$ cat src/rtl/md_if.sv
// Bundles the execute-stage multiply/divide request, MTHI/MTLO write and result signals.
interface md_if #(parameter int WIDTH = 32);
    logic             start;
    logic [1:0]       op;
    logic [WIDTH-1:0] a;
    logic [WIDTH-1:0] b;
    logic             flush;
    logic             hi_we;
    logic             lo_we;
    logic [WIDTH-1:0] wdata;
    logic             busy;
    logic             done;
    logic             dz;
    logic [WIDTH-1:0] hi;
    logic [WIDTH-1:0] lo;

    modport master (output start, op, a, b, flush, hi_we, lo_we, wdata,
                    input  busy, done, dz, hi, lo);
    modport slave  (input  start, op, a, b, flush, hi_we, lo_we, wdata,
                    output busy, done, dz, hi, lo);
endinterface

$ cat src/rtl/md_ctrl.sv
// Iterative radix-2 multiply/divide unit that owns HI/LO.
// IDLE: wait for start, MTHI/MTLO allowed | CALC: one step per cycle | FIX: sign-correct, write HI/LO
module md_ctrl #(
    parameter int WIDTH = 32
) (
    input logic  clk,
    input logic  reset,
    md_if.slave  bus
);
    localparam int CW = $clog2(WIDTH) + 1;

    typedef enum logic [1:0] {IDLE, CALC, FIX} state_t;

    state_t             state;
    logic               is_div;
    logic               sa;
    logic               sb;
    logic               bz;
    logic [WIDTH-1:0]   a_raw;
    logic [WIDTH-1:0]   opnd;
    logic [2*WIDTH-1:0] acc;
    logic [CW-1:0]      cnt;

    logic               sa_in;
    logic               sb_in;
    logic [WIDTH-1:0]   abs_a;
    logic [WIDTH-1:0]   abs_b;
    logic [WIDTH:0]     add_sum;
    logic [WIDTH:0]     rem_sh;
    logic [WIDTH-1:0]   rem_sub;
    logic               rem_ge;
    logic [2*WIDTH-1:0] prod_fix;
    logic [WIDTH-1:0]   quot_fix;
    logic [WIDTH-1:0]   rem_fix;

    assign sa_in   = ~bus.op[0] & bus.a[WIDTH-1];
    assign sb_in   = ~bus.op[0] & bus.b[WIDTH-1];
    assign abs_a   = sa_in ? -bus.a : bus.a;
    assign abs_b   = sb_in ? -bus.b : bus.b;

    // Multiply keeps the multiplier in acc's low half; divide keeps {rem, quot} in acc.
    assign add_sum = {1'b0, acc[2*WIDTH-1:WIDTH]} + (acc[0] ? {1'b0, opnd} : '0);
    assign rem_sh  = acc[2*WIDTH-1:WIDTH-1];
    assign rem_ge  = rem_sh >= {1'b0, opnd};
    assign rem_sub = rem_sh[WIDTH-1:0] - opnd;

    assign prod_fix = (sa ^ sb) ? -acc : acc;
    assign quot_fix = (sa ^ sb) ? -acc[WIDTH-1:0] : acc[WIDTH-1:0];
    assign rem_fix  = sa ? -acc[2*WIDTH-1:WIDTH] : acc[2*WIDTH-1:WIDTH];

    assign bus.busy = (state != IDLE);

    always_ff @(posedge clk or negedge reset) begin
        if (!reset) begin
            state    <= IDLE;
            is_div   <= 1'b0;
            sa       <= 1'b0;
            sb       <= 1'b0;
            bz       <= 1'b0;
            a_raw    <= '0;
            opnd     <= '0;
            acc      <= '0;
            cnt      <= '0;
            bus.done <= 1'b0;
            bus.dz   <= 1'b0;
            bus.hi   <= '0;
            bus.lo   <= '0;
        end else begin
            bus.done <= 1'b0;
            case (state)
                IDLE: begin
                    if (bus.hi_we) bus.hi <= bus.wdata;
                    if (bus.lo_we) bus.lo <= bus.wdata;
                    if (bus.start && !bus.flush) begin
                        is_div <= bus.op[1];
                        sa     <= sa_in;
                        sb     <= sb_in;
                        bz     <= (bus.b == '0);
                        a_raw  <= bus.a;
                        opnd   <= bus.op[1] ? abs_b : abs_a;
                        acc    <= {{WIDTH{1'b0}}, (bus.op[1] ? abs_a : abs_b)};
                        cnt    <= '0;
                        state  <= CALC;
                    end
                end
                CALC: begin
                    if (bus.flush) begin
                        state <= IDLE;
                    end else begin
                        if (!is_div)
                            acc <= {add_sum, acc[WIDTH-1:1]};
                        else if (rem_ge)
                            acc <= {rem_sub, acc[WIDTH-2:0], 1'b1};
                        else
                            acc <= {rem_sh[WIDTH-1:0], acc[WIDTH-2:0], 1'b0};
                        cnt <= cnt + 1'b1;
                        if (cnt == CW'(WIDTH - 1)) state <= FIX;
                    end
                end
                FIX: begin
                    state <= IDLE;
                    if (!bus.flush) begin
                        bus.done <= 1'b1;
                        if (!is_div) begin
                            bus.hi <= prod_fix[2*WIDTH-1:WIDTH];
                            bus.lo <= prod_fix[WIDTH-1:0];
                            bus.dz <= 1'b0;
                        end else if (bz) begin
                            bus.hi <= a_raw;
                            bus.lo <= '1;
                            bus.dz <= 1'b1;
                        end else begin
                            bus.hi <= rem_fix;
                            bus.lo <= quot_fix;
                            bus.dz <= 1'b0;
                        end
                    end
                end
                default: state <= IDLE;
            endcase
        end
    end
endmodule
$ cat src/flat_wrapper.sv
// flat-port wrapper written by rule: the top's interface ports become plain ports
module md_ctrl_flat 
#(
    parameter int WIDTH = 32
)
  (clk, reset, bus_start, bus_op, bus_a, bus_b, bus_flush, bus_hi_we, bus_lo_we, bus_wdata, bus_busy, bus_done, bus_dz, bus_hi, bus_lo);
  md_if #(.WIDTH(WIDTH)) bus_i ();
  input logic clk;
  input logic reset;
  input wire logic [$bits(bus_i.start)-1:0] bus_start;
  input wire logic [$bits(bus_i.op)-1:0] bus_op;
  input wire logic [$bits(bus_i.a)-1:0] bus_a;
  input wire logic [$bits(bus_i.b)-1:0] bus_b;
  input wire logic [$bits(bus_i.flush)-1:0] bus_flush;
  input wire logic [$bits(bus_i.hi_we)-1:0] bus_hi_we;
  input wire logic [$bits(bus_i.lo_we)-1:0] bus_lo_we;
  input wire logic [$bits(bus_i.wdata)-1:0] bus_wdata;
  output wire logic [$bits(bus_i.busy)-1:0] bus_busy;
  output wire logic [$bits(bus_i.done)-1:0] bus_done;
  output wire logic [$bits(bus_i.dz)-1:0] bus_dz;
  output wire logic [$bits(bus_i.hi)-1:0] bus_hi;
  output wire logic [$bits(bus_i.lo)-1:0] bus_lo;
  assign bus_i.start = bus_start;
  assign bus_i.op = bus_op;
  assign bus_i.a = bus_a;
  assign bus_i.b = bus_b;
  assign bus_i.flush = bus_flush;
  assign bus_i.hi_we = bus_hi_we;
  assign bus_i.lo_we = bus_lo_we;
  assign bus_i.wdata = bus_wdata;
  assign bus_busy = bus_i.busy;
  assign bus_done = bus_i.done;
  assign bus_dz = bus_i.dz;
  assign bus_hi = bus_i.hi;
  assign bus_lo = bus_i.lo;
  md_ctrl #(.WIDTH(WIDTH)) u_core (.clk(clk), .reset(reset), .bus(bus_i));
endmodule
$ cat config.mk
export PLATFORM = asap7
export DESIGN_NAME = md_ctrl_flat
export DESIGN_NICKNAME = d
export VERILOG_FILES = /design/src/rtl/md_if.sv /design/src/rtl/md_ctrl.sv /design/src/flat_wrapper.sv
export SDC_FILE = /design/constraint.sdc
export NUM_CORES = 1
export LEC_CHECK = 0
export ABC_AREA = 1
export BUFFER_PORTS_ARGS = -buffer_cell BUFx2_ASAP7_75t_R
export CAP_MARGIN = 40
export CORE_ASPECT_RATIO = 1.2
export CORE_MARGIN = 2
export CORE_UTILIZATION = 46
export CORNER = TC
export DETAILED_ROUTE_END_ITERATION = 7
export GPL_ROUTABILITY_DRIVEN = 1
export PLACE_DENSITY = 0.62
export RECOVER_POWER = 100
export SLEW_MARGIN = 20
export SYNTH_ARGS = -nofsm -noshare
export SYNTH_HDL_FRONTEND = slang
export SYNTH_SLANG_ARGS = --single-unit
export TNS_END_PERCENT = 50
$ cat constraint.sdc
# times in ps, capacitances in fF
create_clock -name clk -period 640 [get_ports clk]
set_input_delay 192 -clock clk [delete_from_list [all_inputs] [get_ports clk]]
set_output_delay 192 -clock clk [all_outputs]
set_load 2 [all_outputs]
Word level (Yosys, flattened, before mapping)

Cells that the tools add are included.

Flip-flop bits (word level): 206
Latch bits: 0
Memory bits (writable): 0
Memory bits (read-only): 0
Word-level logic and storage cells: 83
Memories: 0

Add/sub/neg operators: 8
Multipliers: 0
Divide/modulo/power cells: 0
Order comparisons: 1
Equal/unequal tests: 9
Shift operators: 0
Mux-type cells: 34
Bitwise logic cells: 5
Reductions and logical operators: 13

Operators with widths:

| kind                                                            | count |
|---|---|
| 32-bit 2-to-1 mux                                               | 15 |
| 64-bit 2-to-1 mux                                               | 5 |
| 32-bit negation                                                 | 4 |
| 32-bit one-hot mux with 2 select lines                          | 2 |
| 64-bit one-hot mux with 2 select lines                          | 1 |
| 64-bit negation                                                 | 1 |
| 32-bit by 33-bit adder with 33-bit output                       | 1 |
| 33-bit by 32-bit greater-or-equal comparator with 1-bit output  | 1 |
| 32-bit zero test                                                | 1 |
| 32-bit subtractor                                               | 1 |
| 6-bit 2-to-1 mux                                                | 2 |
| 6-bit one-hot mux with 2 select lines                           | 1 |
| 3-bit AND reduction                                             | 3 |
| 2-bit != test, second input constant                            | 4 |
| 6-bit by 1-bit adder with 6-bit output, second input constant   | 1 |
| 6-bit by 5-bit == test with 1-bit output, second input constant | 1 |
| 2-bit 2-to-1 mux                                                | 3 |
| 2-bit AND reduction                                             | 3 |
| 2-bit nonzero test                                              | 3 |
| 1-bit 2-to-1 mux                                                | 4 |
| 2-bit one-hot mux with 2 select lines                           | 1 |
| 3-bit by 2-bit != test with 1-bit output, second input constant | 1 |
| 1-bit bitwise AND                                               | 2 |
| 2-bit by 1-bit == test with 1-bit output, second input constant | 1 |
| 7 further kinds                                                 | 8 |

Logic depth before layout (Yosys ltp)

Gate-level depths: netlist of the first run.

Depth after elaboration: 6
Gate-level depth with buffers: 16

Worst setup path before layout of the first run

No wires, ideal clock.

Path type: input port to flip-flop
Start point: input port bus_b[1]
End point: register u_core.acc[14]
Arrival time: 449.9 ps
Data required time: 611.8 ps
Slack: 161.9 ps
Stages on the path: 12
Buffers on the path: 0
Path through: NOR2x1 > NAND2x1 > OR2x2 > NOR2x2 > NAND3x1 > NOR2x1 > NAND2x1 > NOR2x1 > NOR2x1 > XOR2x2 > AO21x1 > AOI22x1

Word-level cells in the longest chain between the ends: 5

RTL lines:

| what                                   | RTL line           | text |
|---|---|---|
| start: declaration                     | flat_wrapper.sv:13 | `input wire logic [$bits(bus_i.b)-1:0] bus_b;` |
| 32-bit negation                        | md_ctrl.sv:39      | `assign abs_b = sb_in ? -bus.b : bus.b;` |
| 32-bit 2-to-1 mux                      | md_ctrl.sv:39      |  |
| 32-bit 2-to-1 mux                      | md_ctrl.sv:81      | `acc <= {{WIDTH{1'b0}}, (bus.op[1] ? abs_a : abs_b)};` |
| 64-bit 2-to-1 mux                      | md_ctrl.sv:74      | `if (bus.start && !bus.flush) begin` |
| 64-bit one-hot mux with 2 select lines | md_ctrl.sv:70      | `case (state)` |
| end signal: assignment                 | md_ctrl.sv:81      |  |
| end signal: assignment                 | md_ctrl.sv:91      | `acc <= {add_sum, acc[WIDTH-1:1]};` |
| end signal: assignment                 | md_ctrl.sv:93      | `acc <= {rem_sub, acc[WIDTH-2:0], 1'b1};` |
| end: declaration                       | md_ctrl.sv:21      | `logic [2*WIDTH-1:0] acc;` |

No other way between the ends. The select of a mux whose other input is x is not followed.
A chain may end at the register's enable or synchronous reset.

Final worst setup path of the first run

Start point: register u_core.acc[55]
End point: register u_core.acc[54]

Word-level cells in the longest chain between the ends: 5
Elaborated cells on any way between the ends: 6
Those cells by class: add/sub (1); order compare (1); mux (4)

RTL lines:

| what                                                           | RTL line      | text |
|---|---|---|
| 33-bit by 32-bit greater-or-equal comparator with 1-bit output | md_ctrl.sv:44 | `assign rem_ge = rem_sh >= {1'b0, opnd};` |
| 64-bit 2-to-1 mux                                              | md_ctrl.sv:92 | `else if (rem_ge)` |
| 64-bit 2-to-1 mux (*)                                          | md_ctrl.sv:90 | `if (!is_div)` |
| 64-bit 2-to-1 mux (*)                                          | md_ctrl.sv:87 | `if (bus.flush) begin` |
| 64-bit one-hot mux with 2 select lines (*)                     | md_ctrl.sv:70 |  |

Every way passes the cells marked *; elsewhere a longest branch is shown, timed or not. The select of a mux whose other input is x is not followed.

==> qor.csv, run 1 <==
stage,metric,value,unit
run_status,run_status,finished with violations,
run_status,violations,slew limit,
clock_tree,post-cts-setup-buffer-count,0,
sta,max_freq,1730,MHz
sta,rsz0062_at_grt,no,
sta,tightest_slew,446,ps
sta,maxSlewHeadroom,-39.3,%
detailed_routing,first_iter_violations,702,
power_and_ir_drop,p_leak,0.264,µW
sta,finalSetupViolCount,0,
synth,async_reset_ff_share,100,%
power_and_ir_drop,powerDensity,9160,nW/µm²
clock_tree,ctsHoldBuffers,0,
detailed_routing,wl_m2,3710,µm
floorplanning,num_rows,110,
grt,grt_max_degree,93,
grt,grt_pass1_wl,15900,µm
detailed_routing,finalWirelength,11300,µm
cells_and_area,area_delta_synth_final,6.66,%
detailed_routing,dr.pass1.iters,4,
synth,syn_area,342,µm²
synth,synth_area_leaders,"DFFASRHQNx1 (23%), AO21x1 (9.1%), OAI21x1 (8.3%)",
floorplanning,start_util,46.4,%
critical_path,end_kind,register,
clock_tree,cts_tree,done,
floorplanning,core-area,738,µm²
grt,grtUsageTotal,13.3,%
cells_and_area,antenna_cells,0,
cells_and_area,fin_area,365,µm²
floorplanning,dieWidth,28.9,µm
synth,ys_seq_area_share,22.8,%
clock_tree,cts_made_buffers,14,
placed_design,place.gp.congestion,0.675,
placed_design,dpl-instance-area,360,µm²
detailed_routing,avgViaCountPerCell,8.21,
cells_and_area,stdcell_count,3476,
synth,ys_types,49,
synth,ys_warn_count,1,
synth,synth_flop_cell,DFFASRHQNx1,
detailed_routing,drc,0,
sta,min_period_over_period,90.6,%
sta,setup_tns,0,ps
power_and_ir_drop,ir_drop,2720,µV
grt,first_global_vias,24900,
grt,gr-total-overflow,0,
clock_tree,clk_latency,86,ps
detailed_routing,wl_m4,1190,µm
floorplanning,ioPinCount,171,
synth,synth_cells,2980,
flow_run,max-cap-violations,0,
critical_path,crit_required,698,ps
clock_tree,clockBufferDepth,3,
critical_path,worstSetupPathType,reg -> reg,
critical_path,cp_max_fo,18,
sta,finalHoldViolations,0,
placed_design,io_buffers,170,
sta,period_needed,580,ps
sta,clock_skew,8.99,ps
clock_tree,cts_root_buffer,BUFx8,
clock_tree,clkTransAtPathRegs,16,ps
synth,synth.avg_cell_area,0.115,µm²
placed_design,placed_cells,3452,
detailed_routing,ant_nets,0,
floorplanning,dieArea,980,µm²
detailed_routing,wl_m3,5740,µm
synth,ys_seq_elements,206,
cells_and_area,nets,3356,
detailed_routing,vias,28500,
cells_and_area,drive_gt1_share,23.8,%
placed_design,hpwl,9200,µm
critical_path,arrival,637,ps
clock_tree,clkSinkCount,206,
synth,synth_top_area_share,22.8,%
critical_path,startpoint_type,register,
sta,slew_violations,222,
clock_tree,cts-resized-gates,0,
clock_tree,htree_levels,1,
floorplanning,die_h,33.9,µm
min_path,hold_class,reg -> reg,
synth,synth_top_area_cell,DFFASRHQNx1,
detailed_routing,wl_per_cell,3.24,µm
-- critical path, cell delays in order (launching register included) --
cell and delay [ps]:
DFFASRHQNx1 104, XNOR2x1 51, INVx2 20, NOR2x1 24, NAND2x2 23, NOR2x1 19
NAND2x1 18, AOI21x1 15, OAI21x1 36, NAND2x1 88, INVx6 57, NOR2x1 25
NOR2x1 16, NOR2x1 20, OAI21x1 15
-- routing by layer --
metal | up-vias | track usage [%] | part of all wire, %
M1 | 10100 | - | -
M2 | 15900 | 28.2 | 33
M3 | 2216 | 28.8 | 51
M4 | 288 | 2.89 | 11
M5 | 2 | 4.32 | 5.4
M6 | 2 | 0.00627 | 0
M7 | - | 0.153 | 0.13
-- cells in the final DEF, fill, tap and decap left out, types with 64 or more instances in the layout --
master and count:
AO21x1 356, TIEHIx1 206, OA21x2 142, XOR2x2 110, NOR2x1 282, NAND2x1 277, AND2x2 179, AOI21x1 213
BUFx2 179, AND3x1 91, OAI21x1 243, DFFASRHQNx1 206, INVx1 378, OR3x1 64
-- final timing paths --
path | startpoint | end | slack, ps | depth (start not counted)
min in group asynchronous | reset | u_core.bus.lo[16] | 154 | 1
hold / removal | u_core.cnt[4] | u_core.cnt[4] | 57 | 1
setup reg to reg | u_core.acc[55] | u_core.acc[54] | 60 | 14
hold reg to reg | u_core.cnt[4] | u_core.cnt[4] | 57 | 1
max in group asynchronous | reset | u_core.sa | 184 | 2
setup / recovery | u_core.acc[55] | u_core.acc[54] | 60 | 14
-- through the flow --
step	setup WS (ps)	utilization, %	total power [µW]	hold slack, ps
final	60.5	49.5	3350	56.9
after floorplan	162	-	2670	54.8
after detailed placement	104	48.8	2990	57.8
after global placement	105	48.8	2980	56.4
after CTS	129	49.6	3310	57.4
after global routing	51.5	49.5	3430	58.3
-- cell families (layout without fill, tap and decap cells) --
family,after synthesis,after routing,synth area share (%)
DFF,206,206,22.8
buffers and inverters,563,634,9.42
adders and majority gates,3,3,0.158
xor gates and xnor gates,168,168,7.93
other,1,206,0.0128
and+or+nand+nor,1005,1005,27.4
AOI/OAI and AO/OA,1034,1034,32.3
-- cell type report --
type | count | area (µm²)
fill | 4133 | 373
clock inverter | 1 | 0.117
clock buffer | 21 | 5.38
multi-input combinational | 2210 | 232
timing repair buffer | 220 | 17.1
sequential | 206 | 78.1
tap | 220 | 6.42
inverter | 392 | 17.5
tie | 206 | 9.01
-- power by group --
group	internal, µW	total, µW	switching, µW
clock network	176	321	145
logic	963	2370	1410
registers	462	655	193
total	1600	3350	1740
-- cells in the mapped netlist, types with 11 or more instances --
master,instances
BUFx2,132
AOI22x1,38
NAND3x1,39
AND2x2,179
INVx1,380
OA21x2,142
AO221x1,15
NAND2x1,276
BUFx6f,21
XNOR2x2,44
AND3x1,90
OAI21x1,243
XNOR2x1,14
NOR2x1,280
DFFASRHQNx1,206
XOR2x2,110
AO21x1,356
NOR3x1,13
OR3x1,64
NAND2x2,12
AOI21x1,213
AND4x1,14
OR2x2,11
-- flip-flops by register name, summed over array words and instances, names as in the netlist --
register,cells
u_core.acc,64
u_core.sa,1
u_core.sb,1
u_core.cnt,6
u_core.bus.lo,32
u_core.bus.done,1
u_core.state,2
u_core.a_raw,32
u_core.bus.dz,1
u_core.is_div,1
u_core.bz,1
u_core.bus.hi,32
u_core.opnd,32
No activity file was read; power rests on OpenSTA's default activity.
==> inputs of run 2 (changes only) <==
--- a/config.mk
+++ b/config.mk
@@ -14,8 +14,9 @@
 export CORNER = TC
 export DETAILED_ROUTE_END_ITERATION = 7
 export GPL_ROUTABILITY_DRIVEN = 1
-export PLACE_DENSITY = 0.62
+export PLACE_DENSITY = 0.72
 export RECOVER_POWER = 100
+export REMOVE_ABC_BUFFERS = 1
 export SLEW_MARGIN = 20
 export SYNTH_ARGS = -nofsm -noshare
 export SYNTH_HDL_FRONTEND = slang
==> run 2 against run 1 <==
  * Combinational power is essentially flat
  * Clock skew grew 1.9 ps
  * First-iteration DRC count shrank 7.5%
  * Highest routed layer is now M5
  * Critical path depth shrank 6
  * Cell count grew 0.46%
  * Sequential share of layout area shrank 0.083 points
  * Critical path type unchanged
  * Register-to-register slack gained 4 ps
  * Worst setup slack gained 4.4 ps
  * Routed wire length shrank 9.0%
  * Largest power group unchanged
  * The flow still finishes with violations (slew limit)
==> qor.csv, run 2 (synthesized netlist as in run 1, its figures left out) <==
stage,metric,value,unit,change
run_status,run_status,finished with violations,,unchanged
run_status,violations,slew limit,,unchanged
detailed_routing,dr.pass1.iters,4,,unchanged
clock_tree,cts_tree,done,,unchanged
sta,maxSlewHeadroom,-25.0,%,was -39.3%
cells_and_area,final_util,49.7,%,was 49.5%
critical_path,crit_required,700,ps,was 698 ps
cells_and_area,regMostFlops,u_core.acc,,unchanged
clock_tree,htree_levels,1,,unchanged
floorplanning,dieArea,980,µm²,unchanged
sta,slew_violations,60,,was 222
clock_tree,ctsHoldBuffers,0,,unchanged
cells_and_area,drive_gt1_share,24.2,%,was 23.8%
clock_tree,cts-resized-gates,0,,unchanged
grt,grt_max_degree,98,,was 93
floorplanning,ioPinCount,171,,unchanged
floorplanning,start_util,46.4,%,unchanged
detailed_routing,ant_nets,0,,unchanged
clock_tree,clk_latency,89,ps,was 86 ps
cells_and_area,mostFrequentLayoutCell,INVx1,,unchanged
clock_tree,clkTransAtPathRegs,17,ps,was 16 ps
sta,tightest_slew,400,ps,was 446 ps
floorplanning,num_rows,110,,unchanged
cells_and_area,area_delta_synth_final,7.08,%,was 6.66%
clock_tree,clockBufferDepth,3,,unchanged
floorplanning,die_h,33.9,µm,unchanged
clock_tree,cts_made_buffers,15,,was 14
grt,grt_pass1_wl,14800,µm,was 15900 µm
critical_path,worstSetupPathType,reg -> reg,,unchanged
critical_path,end_kind,register,,unchanged
clock_tree,post-cts-setup-buffer-count,0,,unchanged
grt,first_global_vias,24300,,was 24900
detailed_routing,finalWirelength,10300,µm,was 11300 µm
sta,finalHoldViolations,0,,unchanged
detailed_routing,wl_per_cell,2.94,µm,was 3.24 µm
detailed_routing,first_iter_violations,649,,was 702
cells_and_area,final_cell_mix,"INVx1 (378), AO21x1 (356), NOR2x1 (282), NAND2x1 (278), OAI21x1 (243)",,"was INVx1 (378), AO21x1 (356), NOR2x1 (282), NAND2x1 (277), OAI21x1 (243)"
sta,clock_skew,10.9,ps,was 8.99 ps
sta,whs,56.3,ps,was 56.9 ps
sta,finalSetupViolCount,0,,unchanged
cells_and_area,antenna_cells,0,,unchanged
placed_design,place.gp.congestion,0.674,,was 0.675
grt,gr-total-overflow,0,,unchanged
cells_and_area,nets,3369,,was 3356
sta,period_needed,575,ps,was 580 ps
cells_and_area,num-fill-cells,4107,,was 4133
sta,rsz0062_at_grt,no,,unchanged
critical_path,startpoint_type,register,,unchanged
floorplanning,core-area,738,µm²,unchanged
flow_run,max-cap-violations,0,,unchanged
grt,grtUsageTotal,12.1,%,was 13.3%
sta,min_period_over_period,89.9,%,was 90.6%
placed_design,hpwl,8320,µm,was 9200 µm
detailed_routing,drc,0,,unchanged
critical_path,arrival,635,ps,was 637 ps
detailed_routing,vias,27900,,was 28500
detailed_routing,avgViaCountPerCell,7.98,,was 8.21
sta,max_freq,1740,MHz,was 1730 MHz
placed_design,io_buffers,170,,unchanged
clock_tree,clkSinkCount,206,,unchanged
critical_path,cp_max_fo,41,,was 18
power_and_ir_drop,powerDensity,9030,nW/µm²,was 9160 nW/µm²
cells_and_area,largest_reg_flops,64,,unchanged
min_path,hold_class,reg -> reg,,unchanged
clock_tree,cts_root_buffer,BUFx8,,unchanged
power_and_ir_drop,p_leak,0.267,µW,was 0.264 µW
floorplanning,dieWidth,28.9,µm,unchanged
power_and_ir_drop,ir_drop,4530,µV,was 2720 µV
run 2: changes by cell type in the layout (fill, tap and decap cells not counted), moves of 2 or more:
cell   before  now
BUFx2     179  182
BUFx8       6    4
INVx3       3    6
BUFx3      35   44
run 2: final cells by class:
type	instances	area, µm²	area share, %
Clock buffer	20	4.97	1.36
Clock inverter	6	0.554	0.151
Inverter	392	17.5	4.76
Multi-Input combinational cell	2210	232	63.2
Sequential cell	206	78.1	21.3
Tap cell	220	6.42	1.75
Tie cell	206	9.01	2.46
Timing Repair Buffer	232	18.4	5.01
run 2: per-layer routing:
| layer | part of all wire (%) | global-route usage [%] | wire [µm] | up-vias |
|---|---|---|---|---|
| M2 | 32 | 26.0 | 3290 | 15400 |
| M6 | 0 | 0 | 0 | 0 |
| M1 | - | - | - | 10100 |
| M5 | 4.9 | 3.60 | 505 | 0 |
| M3 | 52 | 26.8 | 5350 | 2074 |
| M7 | 0 | 0 | 0 | - |
| M4 | 11 | 2.12 | 1110 | 267 |
run 2: critical path: stages, from the launching register on:
cell         delay [ps]
DFFASRHQNx1          78
INVx1                29
NOR2x1               70
INVx1               135
BUFx2               111
OA21x2               44
OAI21x1              15
AO21x1               31
OAI21x1              10
run 2: path summary, 6_finish.rpt:
check	start	to	slack (ps)	depth (start not counted)
setup / recovery	u_core.state[1]	u_core.acc[5]	65	8
hold / removal	u_core.cnt[4]	u_core.cnt[4]	56	1
setup reg to reg	u_core.state[1]	u_core.acc[5]	65	8
hold reg to reg	u_core.cnt[4]	u_core.cnt[4]	56	1
max in group asynchronous	reset	u_core.acc[42]	160	3
min in group asynchronous	reset	u_core.bus.lo[26]	151	1
run 2: power breakdown:
group	leakage [µW]	internal, µW	switching (µW)
clock	0.00827	166	156
sequential	0.0360	461	165
combinational	0.223	972	1390
run 2: through the flow:
stage | total power (µW) | setup WS (ps) | setup TNS (ps) | cells | area, µm²
3_5_place_dp | 2960 | 97.7 | 0 | 3464 | 361
2_1_floorplan | 2590 | -691 | -53601 | 3014 | 337
5_1_grt | 3400 | 64.0 | 0 | 3492 | 367
6_report | 3310 | 64.9 | 0 | 3492 | 367
3_3_place_gp | 2950 | 105 | 0 | 3462 | 361
4_1_cts | 3280 | 140 | 0 | 3490 | 367
==> inputs of run 3 (changes only) <==
--- a/config.mk
+++ b/config.mk
@@ -9,7 +9,7 @@
 export BUFFER_PORTS_ARGS = -buffer_cell BUFx2_ASAP7_75t_R
 export CAP_MARGIN = 40
 export CORE_ASPECT_RATIO = 1.2
-export CORE_MARGIN = 2
+export CORE_MARGIN = 1
 export CORE_UTILIZATION = 46
 export CORNER = TC
 export DETAILED_ROUTE_END_ITERATION = 7
==> run 3 against run 2 <==
  * The flow still finishes with violations (slew limit)
  * Clock power increased by 4%
  * Critical path depth unchanged
  * First-iteration DRC count decreased by 8.8%
  * Design area decreased by 0.42%
  * Fmax increased by 4.8%
  * Non-clock buffer count decreased by 17
  * Worst setup slack improved by 26 ps
  * Cell count decreased by 0.54%
  * Utilization decreased by 0.21 points
  * Routed wire length decreased by 1.6%
  * Combinational power decreased by 2%
  * Critical path type unchanged
==> qor.csv, run 3 (synthesized netlist as in run 1, its figures left out) <==
stage,metric,value,unit,change
run_status,run_status,finished with violations,,unchanged
run_status,violations,slew limit,,unchanged
clock_tree,clockBufferDepth,3,,unchanged
floorplanning,num_rows,110,,unchanged
cells_and_area,final_util,49.5,%,was 49.7%
critical_path,max_stage_delay,138,ps,was 135 ps
sta,period_needed,549,ps,was 575 ps
grt,grt_pass1_wl,14500,µm,was 14800 µm
cells_and_area,mostFrequentLayoutCell,INVx1,,unchanged
sta,setup_tns,0,ps,unchanged
floorplanning,dieArea,858,µm²,was 980 µm²
clock_tree,htree_levels,1,,unchanged
cells_and_area,final_cell_mix,"INVx1 (379), AO21x1 (356), NOR2x1 (281), NAND2x1 (277), OAI21x1 (243)",,"was INVx1 (378), AO21x1 (356), NOR2x1 (282), NAND2x1 (278), OAI21x1 (243)"
placed_design,io_buffers,170,,unchanged
cells_and_area,layout.area.seq,78.1,µm²,unchanged
sta,maxSlewHeadroom,-17.7,%,was -25.0%
clock_tree,clkSinkCount,206,,unchanged
min_path,hold_class,reg -> reg,,unchanged
grt,gr-total-overflow,0,,unchanged
sta,clock_skew,9.72,ps,was 10.9 ps
placed_design,hpwl,8150,µm,was 8320 µm
critical_path,arrival,610,ps,was 635 ps
cells_and_area,num-fill-cells,4141,,was 4107
clock_tree,cts_made_buffers,15,,unchanged
clock_tree,cts_root_buffer,BUFx8,,unchanged
sta,finalSetupViolCount,0,,unchanged
critical_path,crit_required,702,ps,was 700 ps
critical_path,path_buf_inv,3,,unchanged
placed_design,place.gp.congestion,0.655,,was 0.674
sta,max_freq,1820,MHz,was 1740 MHz
critical_path,cp_max_fo,32,,was 41
sta,tightest_slew,377,ps,was 400 ps
sta,min_period_over_period,85.8,%,was 89.9%
detailed_routing,drc,0,,unchanged
detailed_routing,dr.pass1.iters,4,,unchanged
detailed_routing,avgViaCountPerCell,7.99,,was 7.98
cells_and_area,antenna_cells,0,,unchanged
floorplanning,die_h,31.9,µm,was 33.9 µm
critical_path,slowest_stage,INVx1,,unchanged
power_and_ir_drop,p_leak,0.264,µW,was 0.267 µW
placed_design,dp_slack,88.3,ps,was 97.7 ps
sta,finalHoldViolations,0,,unchanged
power_and_ir_drop,p_clk_share,10.1,%,was 9.7%
cells_and_area,fin_area,365,µm²,was 367 µm²
critical_path,critPathTopFamily,buffers and inverters,,unchanged
floorplanning,dieWidth,26.9,µm,was 28.9 µm
grt,first_global_vias,24200,,was 24300
grt,grtUsageTotal,13.8,%,was 12.1%
detailed_routing,first_iter_violations,592,,was 649
sta,slew_violations,198,,was 60
sta,setup_slack,91.2,ps,was 64.9 ps
placed_design,dpl-instance-area,360,µm²,was 361 µm²
floorplanning,core-area,738,µm²,unchanged
cells_and_area,largest_reg_flops,64,,unchanged
critical_path,crit_chain,INVx1 > NOR2x1 > INVx1 > BUFx2 > OA21x2 > OAI21x1 > AO21x1 > OAI21x1,,unchanged
power_and_ir_drop,p_sw_share,51.6,%,was 51.7%
floorplanning,start_util,46.4,%,unchanged
clock_tree,post-cts-setup-buffer-count,0,,unchanged
power_and_ir_drop,p_seq_share,19.7,%,was 18.9%
clock_tree,clk_latency,89,ps,about the same
clock_tree,cts_tree,done,,unchanged
clock_tree,clkTransAtPathRegs,16,ps,was 17 ps
cells_and_area,multi_input_comb_area,232,µm²,about the same
detailed_routing,wl_per_cell,2.91,µm,was 2.94 µm
grt,grt_max_degree,94,,was 98
critical_path,startpoint_type,register,,unchanged
cells_and_area,area_delta_synth_final,6.63,%,was 7.08%
sta,rsz0062_at_grt,no,,unchanged
cells_and_area,nets,3352,,was 3369
critical_path,end_kind,register,,unchanged
power_and_ir_drop,p_int,1600,µW,about the same
detailed_routing,ant_nets,0,,unchanged
power_and_ir_drop,ir_drop,3370,µV,was 4530 µV
floorplanning,ioPinCount,171,,unchanged
critical_path,worstSetupPathType,reg -> reg,,unchanged
flow_run,max-cap-violations,0,,unchanged
detailed_routing,vias,27800,,was 27900
power_and_ir_drop,pwr-share-comb,70.2,%,was 71.4%
detailed_routing,finalWirelength,10100,µm,was 10300 µm
power_and_ir_drop,powerDensity,9050,nW/µm²,was 9030 nW/µm²
cells_and_area,regMostFlops,u_core.acc,,unchanged
cells_and_area,drive_gt1_share,23.8,%,was 24.2%
clock_tree,ctsHoldBuffers,0,,unchanged
clock_tree,cts-resized-gates,0,,unchanged
power_and_ir_drop,switchingPower,1710,µW,about the same
==> run 3: cell type report <==
class	instances	area share, %
tie cells	206	2.47
clock inverters	2	0.128
multi-input cells	2210	63.5
clock buffers	22	1.51
inverters	392	4.78
repair buffers	215	4.50
well taps	220	1.76
flip-flops and latches	206	21.4
==> run 3: per-layer routing <==
layer / up-vias / global-route usage, % / wire, µm
M4: 235 / 2.52 / 1190
M7: - / 0.0131 / 0
M1: 10100 / - / -
M5: 2 / 3.43 / 423
M6: 0 / 0 / 0
M3: 2095 / 30.3 / 5230
M2: 15400 / 30.2 / 3260
==> run 3: path summary, 6_finish.rpt <==
kind / cells past startpoint / endpoint / slack, ps / start
worst max-delay path: 8 / u_core.acc[5] / 91 / u_core.state[1]
worst min-delay path: 1 / u_core.cnt[4] / 56 / u_core.cnt[4]
worst max register to register: 8 / u_core.acc[5] / 91 / u_core.state[1]
worst min register to register: 1 / u_core.cnt[4] / 56 / u_core.cnt[4]
max in group asynchronous: 2 / u_core.acc[43] / 191 / reset
min in group asynchronous: 1 / u_core.bus.lo[27] / 186 / reset
==> run 3: metrics by stage <==
| step | cells | total power [µW] | hold slack, ps |
|---|---|---|---|
| 3_5_place_dp | 3449 | 2950 | 56.5 |
| 2_1_floorplan | 3014 | 2590 | 54.8 |
| 3_3_place_gp | 3449 | 2940 | 56.5 |
| 5_1_grt | 3473 | 3400 | 58.0 |
| 4_1_cts | 3473 | 3280 | 56.1 |
| 6_report | 3473 | 3310 | 55.6 |
==> run 3: power by group through the flow <==
| stage | Clock, µW | Combinational (µW) | Sequential [µW] |
|---|---|---|---|
| after floorplan | 0 | 1950 | 635 |
| after global placement | 0 | 2290 | 653 |
| after detailed placement | 0 | 2300 | 653 |
| after CTS | 332 | 2300 | 646 |
| after global routing | 345 | 2400 | 655 |
| final | 334 | 2320 | 650 |
